$ cat config.mk
export PLATFORM = asap7
export DESIGN_NAME = am2909_ctl
export DESIGN_NICKNAME = d
export VERILOG_FILES = /design/src/rtl/am2909_ctl.sv
export SDC_FILE = /design/constraint.sdc
export NUM_CORES = 1
export LEC_CHECK = 0
export ABC_AREA = 1
export BUFFER_PORTS_ARGS = -buffer_cell BUFx2_ASAP7_75t_R
export CORE_MARGIN = 1
export CORE_UTILIZATION = 50
export CORNER = TC
export CTS_BUF_LIST = BUFx4_ASAP7_75t_R BUFx8_ASAP7_75t_R BUFx16f_ASAP7_75t_R
export DETAILED_ROUTE_END_ITERATION = 8
export PLACE_DENSITY = 0.7
export SKIP_LAST_GASP = 1
export SYNTH_ARGS = -nofsm -noshare
export SYNTH_HDL_FRONTEND = slang
export SYNTH_SLANG_ARGS = --single-unit
$ cat constraint.sdc
# times in ps, capacitances in fF
create_clock -name cp -period 380 [get_ports cp]
set_input_delay 38 -clock cp [delete_from_list [all_inputs] [get_ports cp]]
set_output_delay 38 -clock cp [all_outputs]
set_load 10 [all_outputs]
$ cat src/rtl/am2909_ctl.sv
// Next-address controller for an am2909 slice cascade: Am2910-style decode, loop counter, stack depth.
// Define AM2909_CTL_ERR_EN to build the sticky stack overflow/underflow flag; otherwise err is tied low.
module am2909_ctl #(
    parameter int CW    = 12,
    parameter int DEPTH = 4
) (
    input  logic          cp,
    input  logic          rst_n,
    input  logic [3:0]    i,
    input  logic          cc_n,
    input  logic          ccen_n,
    input  logic [CW-1:0] d,
    output logic [1:0]    s,
    output logic          fe_n,
    output logic          pup,
    output logic          za_n,
    output logic          re_n,
    output logic          pl_n,
    output logic          map_n,
    output logic          vect_n,
    output logic          cnt_z,
    output logic          full_n,
    output logic          err
);

    localparam int DW = $clog2(DEPTH + 1);
    localparam logic [DW-1:0] DMAX = DW'(DEPTH);

    typedef enum logic [3:0] {
        I_JZ   = 4'h0, I_CJS  = 4'h1, I_JMAP = 4'h2, I_CJP  = 4'h3,
        I_PUSH = 4'h4, I_JSRP = 4'h5, I_CJV  = 4'h6, I_JRP  = 4'h7,
        I_RFCT = 4'h8, I_RPCT = 4'h9, I_CRTN = 4'hA, I_CJPP = 4'hB,
        I_LDCT = 4'hC, I_LOOP = 4'hD, I_CONT = 4'hE, I_TWB  = 4'hF
    } instr_e;

    typedef enum logic [1:0] {
        S_UPC = 2'b00, S_AR = 2'b01, S_STK = 2'b10, S_D = 2'b11
    } src_e;

    instr_e         op;
    src_e           src;
    logic           pass;
    logic           push, pop, ld, dec, clr;
    logic           cnt_nz, full, empty;
    logic [CW-1:0]  cnt_q, cnt_d;
    logic [DW-1:0]  depth_q, depth_d;

    assign op     = instr_e'(i);
    assign pass   = ccen_n | ~cc_n;
    assign cnt_nz = |cnt_q;
    assign full   = (depth_q == DMAX);
    assign empty  = (depth_q == '0);
    assign cnt_z  = ~cnt_nz;
    assign full_n = ~full;
    assign s      = src;

    // Instruction decode; every action flag stays low while reset is held.
    always_comb begin
        src    = S_UPC;
        za_n   = 1'b1;
        pl_n   = 1'b0;
        map_n  = 1'b1;
        vect_n = 1'b1;
        push   = 1'b0;
        pop    = 1'b0;
        ld     = 1'b0;
        dec    = 1'b0;
        clr    = 1'b0;
        if (!rst_n) begin
            za_n = 1'b0;
        end else begin
            case (op)
                I_JZ: begin
                    za_n = 1'b0;
                    clr  = 1'b1;
                end
                I_CJS: if (pass) begin
                    src  = S_D;
                    push = 1'b1;
                end
                I_JMAP: begin
                    src   = S_D;
                    map_n = 1'b0;
                    pl_n  = 1'b1;
                end
                I_CJP: if (pass) src = S_D;
                I_PUSH: begin
                    push = 1'b1;
                    ld   = pass;
                end
                I_JSRP: begin
                    src  = pass ? S_D : S_AR;
                    push = 1'b1;
                end
                I_CJV: if (pass) begin
                    src    = S_D;
                    vect_n = 1'b0;
                    pl_n   = 1'b1;
                end
                I_JRP: src = pass ? S_D : S_AR;
                I_RFCT: begin
                    if (cnt_nz) begin
                        src = S_STK;
                        dec = 1'b1;
                    end else begin
                        pop = 1'b1;
                    end
                end
                I_RPCT: if (cnt_nz) begin
                    src = S_D;
                    dec = 1'b1;
                end
                I_CRTN: if (pass) begin
                    src = S_STK;
                    pop = 1'b1;
                end
                I_CJPP: if (pass) begin
                    src = S_D;
                    pop = 1'b1;
                end
                I_LDCT: ld = 1'b1;
                I_LOOP: begin
                    if (pass) pop = 1'b1;
                    else      src = S_STK;
                end
                I_CONT: ;
                I_TWB: begin
                    if (pass) begin
                        pop = 1'b1;
                    end else if (cnt_nz) begin
                        src = S_STK;
                        dec = 1'b1;
                    end else begin
                        src = S_D;
                        pop = 1'b1;
                    end
                end
                default: ;
            endcase
        end
        fe_n = ~(push | pop);
        pup  = push;
        re_n = ~ld;
    end

    // Depth saturates / floors, but the slice still sees the push or pop.
    always_comb begin
        cnt_d   = cnt_q;
        depth_d = depth_q;
        if (ld)       cnt_d = d;
        else if (dec) cnt_d = cnt_q - CW'(1);
        if (clr)                depth_d = '0;
        else if (push && !full) depth_d = depth_q + DW'(1);
        else if (pop && !empty) depth_d = depth_q - DW'(1);
    end

    always_ff @(posedge cp or negedge rst_n) begin
        if (!rst_n) begin
            cnt_q   <= '0;
            depth_q <= '0;
        end else begin
            cnt_q   <= cnt_d;
            depth_q <= depth_d;
        end
    end

`ifdef AM2909_CTL_ERR_EN
    logic err_q, err_d;

    always_comb begin
        err_d = err_q;
        if (clr)                                err_d = 1'b0;
        else if ((push && full) || (pop && empty)) err_d = 1'b1;
    end

    always_ff @(posedge cp or negedge rst_n) begin
        if (!rst_n) err_q <= 1'b0;
        else        err_q <= err_d;
    end

    assign err = err_q;
`else
    assign err = 1'b0;
`endif

endmodule

### Word-level counts from Yosys, hierarchy flattened

Cells that the tools add are included.

* output and inout port bits: 12
* input bits: 20
* register bits after elaboration: 15
* logic and storage cells: 80

* multiplexer cells: 39
* bitwise logic cells: 7
* reductions and logical operators: 14
* eq/ne operators: 15
* $add $sub $neg: 3

Operator list (count)
* $eq 4x4->1 const B: 7
* $mux 12: 2
* $mux 1: 20
* $eq 4x3->1 const B: 4
* $mux 2: 8
* $pmux 2 s8: 1
* $reduce_or 12->1: 1
* $sub 12x1->12 const B: 1
* $mux 3: 3
* $eq 4x2->1 const B: 2
* $pmux 1 s2: 4
* $reduce_or 2->1: 3
* $not 1->1: 5
* $eq 4x1->1 const B: 1
* $logic_not 4->1: 1
* $reduce_or 4->1: 1
* $add 3x1->3 const B: 1
* $eq 3x3->1 const B: 1
* $logic_not 3->1: 1
* $pmux 1 s3: 1
* $reduce_bool 3->1: 1
* $reduce_or 3->1: 1
* $sub 3x1->3 const B: 1
* $logic_and 1x1->1: 2
* other kinds (3): 5

### Longest topological paths before layout

* depth in word-level cells: 9
* depth in mapped cells: 11
* gate-level depth less buffers: 10

### Worst setup path before layout

OpenSTA, ideal clock, no wires.

* path type: flip-flop to output port
* start point: register cnt_q[0]
* end point: output s[0]
* cell stages (with the launch flop): 8
* required time: 342.0 ps
* arrival: 291.9 ps
* path buffers: 0
* setup slack: 50.1 ps
* cells stage by stage: DFFASRHQNx1 NAND2x2 NOR2x2 NAND2x2 NOR2x2 OR3x1 AND3x1 AOI21x1

* longest elaborated chain between the ends: 5
* elaborated cells between the ends (all ways): 6
* classes of those cells: 5 x mux; 1 x reduce/logical

Ends and longest elaborated chain
* start: declaration: RTL line 45 `logic [CW-1:0] cnt_q, cnt_d;`
* start signal: assignment: RTL line 162 `cnt_q <= cnt_d;`
* $reduce_or 12->1 *: RTL line 50 `assign cnt_nz = |cnt_q;`
* $mux 1: RTL line 130 `end else if (cnt_nz) begin`
* $mux 2: RTL line 128 `if (pass) begin`
* $pmux 2 s8 *: RTL line 72 `case (op)`
* $mux 2 *: RTL line 69 `if (!rst_n) begin`
* end: declaration: RTL line 13 `output logic [1:0] s,`

Every way passes the cells marked *; elsewhere a longest branch is shown, timed or not.

### Worst setup path in the final report

Ends and elaborated chain as after synthesis.

==> flow_summary.ini <==
[clock_network]
cts.clk_slew.worst_paths_ps = 19
cts_root_buffer = BUFx4
clkSinkCount = 15
cts_hold_buffers = 0
cts.path.max_buffers = 2
clk_latency_ps = 50
numCtsBuffers = 3
h-tree-depth = 1
cts_tree = built

[drt]
dr.pass1.iters = 2
routed-wl-m3_um = 180
m2_length_um = 165
drt_iter0_drc = 8
drt_wl_total_um = 393
vias = 1750
post-route-drc-count = 0
detail-route-antenna-nets = 0
vias_per_cell = 5.738
route.m4.wl_um = 29
drt-wirelength-per-cell_um = 1.289

[synth]
synth_compound_area_share_pct = 25.82
synthCells = 208
async_reset_ff_share_pct = 100.0
synth_top_area_share_pct = 24.09
ys.flop_type = DFFASRHQNx1
synth_warnings = 1
synth_cell_type_count = 32
synth_area_um2 = 23.61
synth-adder-area-share_pct = 0
ys_seq_area_share_pct = 24.09
synth-simple-area-share_pct = 35.95
post-synth-top-count-cell = NAND2x1
synth_commonest_cells = 29 x NAND2x1, 27 x NOR2x1, 25 x INVx1
syn-mean-instance-area_um2 = 0.1135
synthTopCellsByArea = DFFASRHQNx1 24%, NAND2x1 11%, NOR2x1 10%
synth_comb_area_leader = simple AND/OR/NAND/NOR gates
synth_seq_cells = 15
synth_xor_area_share_pct = 3.397
yosys.area.top_type = DFFASRHQNx1

[placement]
dp_hpwl_um = 317.2
dp_slack_ps = 57.65
place_congestion = 0.5057
postPlaceCellArea_um2 = 26.89
port_buffers = 30

[power]
vdd_drop_max_v = 0.002483
power_uw = 347.8
leakage_uw = 0.02037
power_density_mw_per_mm2 = 12500

[hold_path]
min_from = d[9]
hold_depth = 3
whs_endpoint = cnt_q[9]
hold_class = in2reg

[setup_path]
path_class = reg2out
worst_ep_required_time_ps = 342
rr_startpoint = cnt_q[6]
arrival_ps = 331
rr_endpoint = cnt_q[9]
r2r_slack_ps = 79
worstPathMaxFanout = 6
crit_path_start_kind = register
cp-end-kind = primary output
reg2reg_depth = 6

[sta]
fin_ws_ps = 10.80
fin_crit_sh_pct = 97.16
relSlewSlack_pct = 65.57
clock_skew_ps = 2.214
final-max-slew-violation-count = 0
worstMarginPinSlew_ps = 110.2
hold_viol = 0
fmax_mhz = 2709
layout_min_cycle_time_ps = 369.2
setup_violations = 0

[global_routing]
grt_max_degree = 25
grt_pass1_wl_um = 680
grt_pass1_vias = 1644
grt_usage_pct = 6.598
grt-ovfl-total = 0

[floorplan]
die_h_um = 8.870
coreArea_um2 = 45.93
dieWidth_um = 8.870
io-pin-count = 32
rows = 25
die_area_um2 = 78.68
start_util_pct = 51.40

[run_status]
outcome = finished clean

[final_layout]
antenna_cells = 0
fill_cells = 279
area_delta_synth_final_pct = 17.85
fin_nets = 276
finalInstanceArea_um2 = 27.82
drive_gt1_share_pct = 30.20

[run]
drv_cap = 0
metal layers:
layer  track usage [%]  share of wire [%]  vias to the layer above
M3               11.84                 46                       72
M7                   0                  0                        -
M5               1.938                4.3                        0
M2               16.28                 42                      915
M4               2.220                7.4                       22
M6                   0                  0                        0
M1                   -                  -                      741
worst max path at each step:
stage / start / endpoint / depth (start not counted) / slack [ps]
finish: cnt_q[0] / s[0] / 8 / 11
floorplan: cnt_q[0] / s[0] / 7 / 50
global placement: cnt_q[0] / s[0] / 8 / 61
CTS: cnt_q[0] / s[0] / 8 / 0.7
global route: cnt_q[0] / s[0] / 8 / -0.8
detailed placement: cnt_q[0] / s[0] / 8 / 58
through the flow:
stage          hold WS, ps  utilization, %  setup TNS, ps  instances
3_5_place_dp         64.46           58.54              0        295
4_1_cts              9.007           59.62              0        300
6_report             9.520           60.57              0        305
3_3_place_gp         64.68           58.54              0        295
2_1_floorplan        16.84               -              0        222
5_1_grt              9.829           60.57        -0.8021        305
power breakdown:
part / switching [uW] / total [uW] / internal, uW / leakage, uW
logic: 105 / 214 / 109 / 0.0173
registers: 25.4 / 99.9 / 74.5 / 0.00255
clock network: 14.5 / 33.4 / 18.9 / 0.000477
registers in the layout (all words and copies together), names as in the netlist:
name,flops
cnt_q,12
depth_q,3
area by class of cell:
cell class | count | area, um^2 | share of cell area [%]
Tap cell | 50 | 1.458 | 5.241
Timing Repair Buffer | 38 | 2.887 | 10.38
Inverter | 28 | 1.298 | 4.665
Tie cell | 16 | 0.6998 | 2.516
Sequential cell | 15 | 5.686 | 20.44
Clock buffer | 4 | 0.4082 | 1.468
Multi-Input combinational cell | 154 | 15.38 | 55.29
critical path, stage by stage, from the launching register on:
cell and delay [ps]:
DFFASRHQNx1 74, NAND2x2 27, NOR2x2 25, NAND2x2 28
NOR2x2 24, OR3x1 32, AND3x1 17, AOI21x1 11
BUFx2 39
placed cells by master, fill, tap and decap left out, drive strengths merged, types with 12 or more instances in the layout:
| master | Yosys | routed |
|---|---|---|
| INV | 28 | 28 |
| AND2 | 12 | 12 |
| DFFASRHQN | 15 | 15 |
| NOR2 | 30 | 30 |
| BUF | 9 | 42 |
| TIEHI | 1 | 15 |
| OAI21 | 12 | 12 |
| NAND2 | 32 | 32 |
| AOI21 | 15 | 15 |
| AO21 | 23 | 23 |
kinds of logic after synthesis:
| family | Yosys count |
|---|---|
| AOI/OAI and AO/OA | 58 |
| xor gates and xnor gates | 5 |
| buffers and inverters | 37 |
| DFF | 15 |
| other | 2 |
| and+or+nand+nor | 91 |
timing repair:
item,in CTS,in global routing
resized for setup,0,0
endpoints found under the setup margin,1,1
setup buffers,1,5
Power figures use the tool's default switching activity.
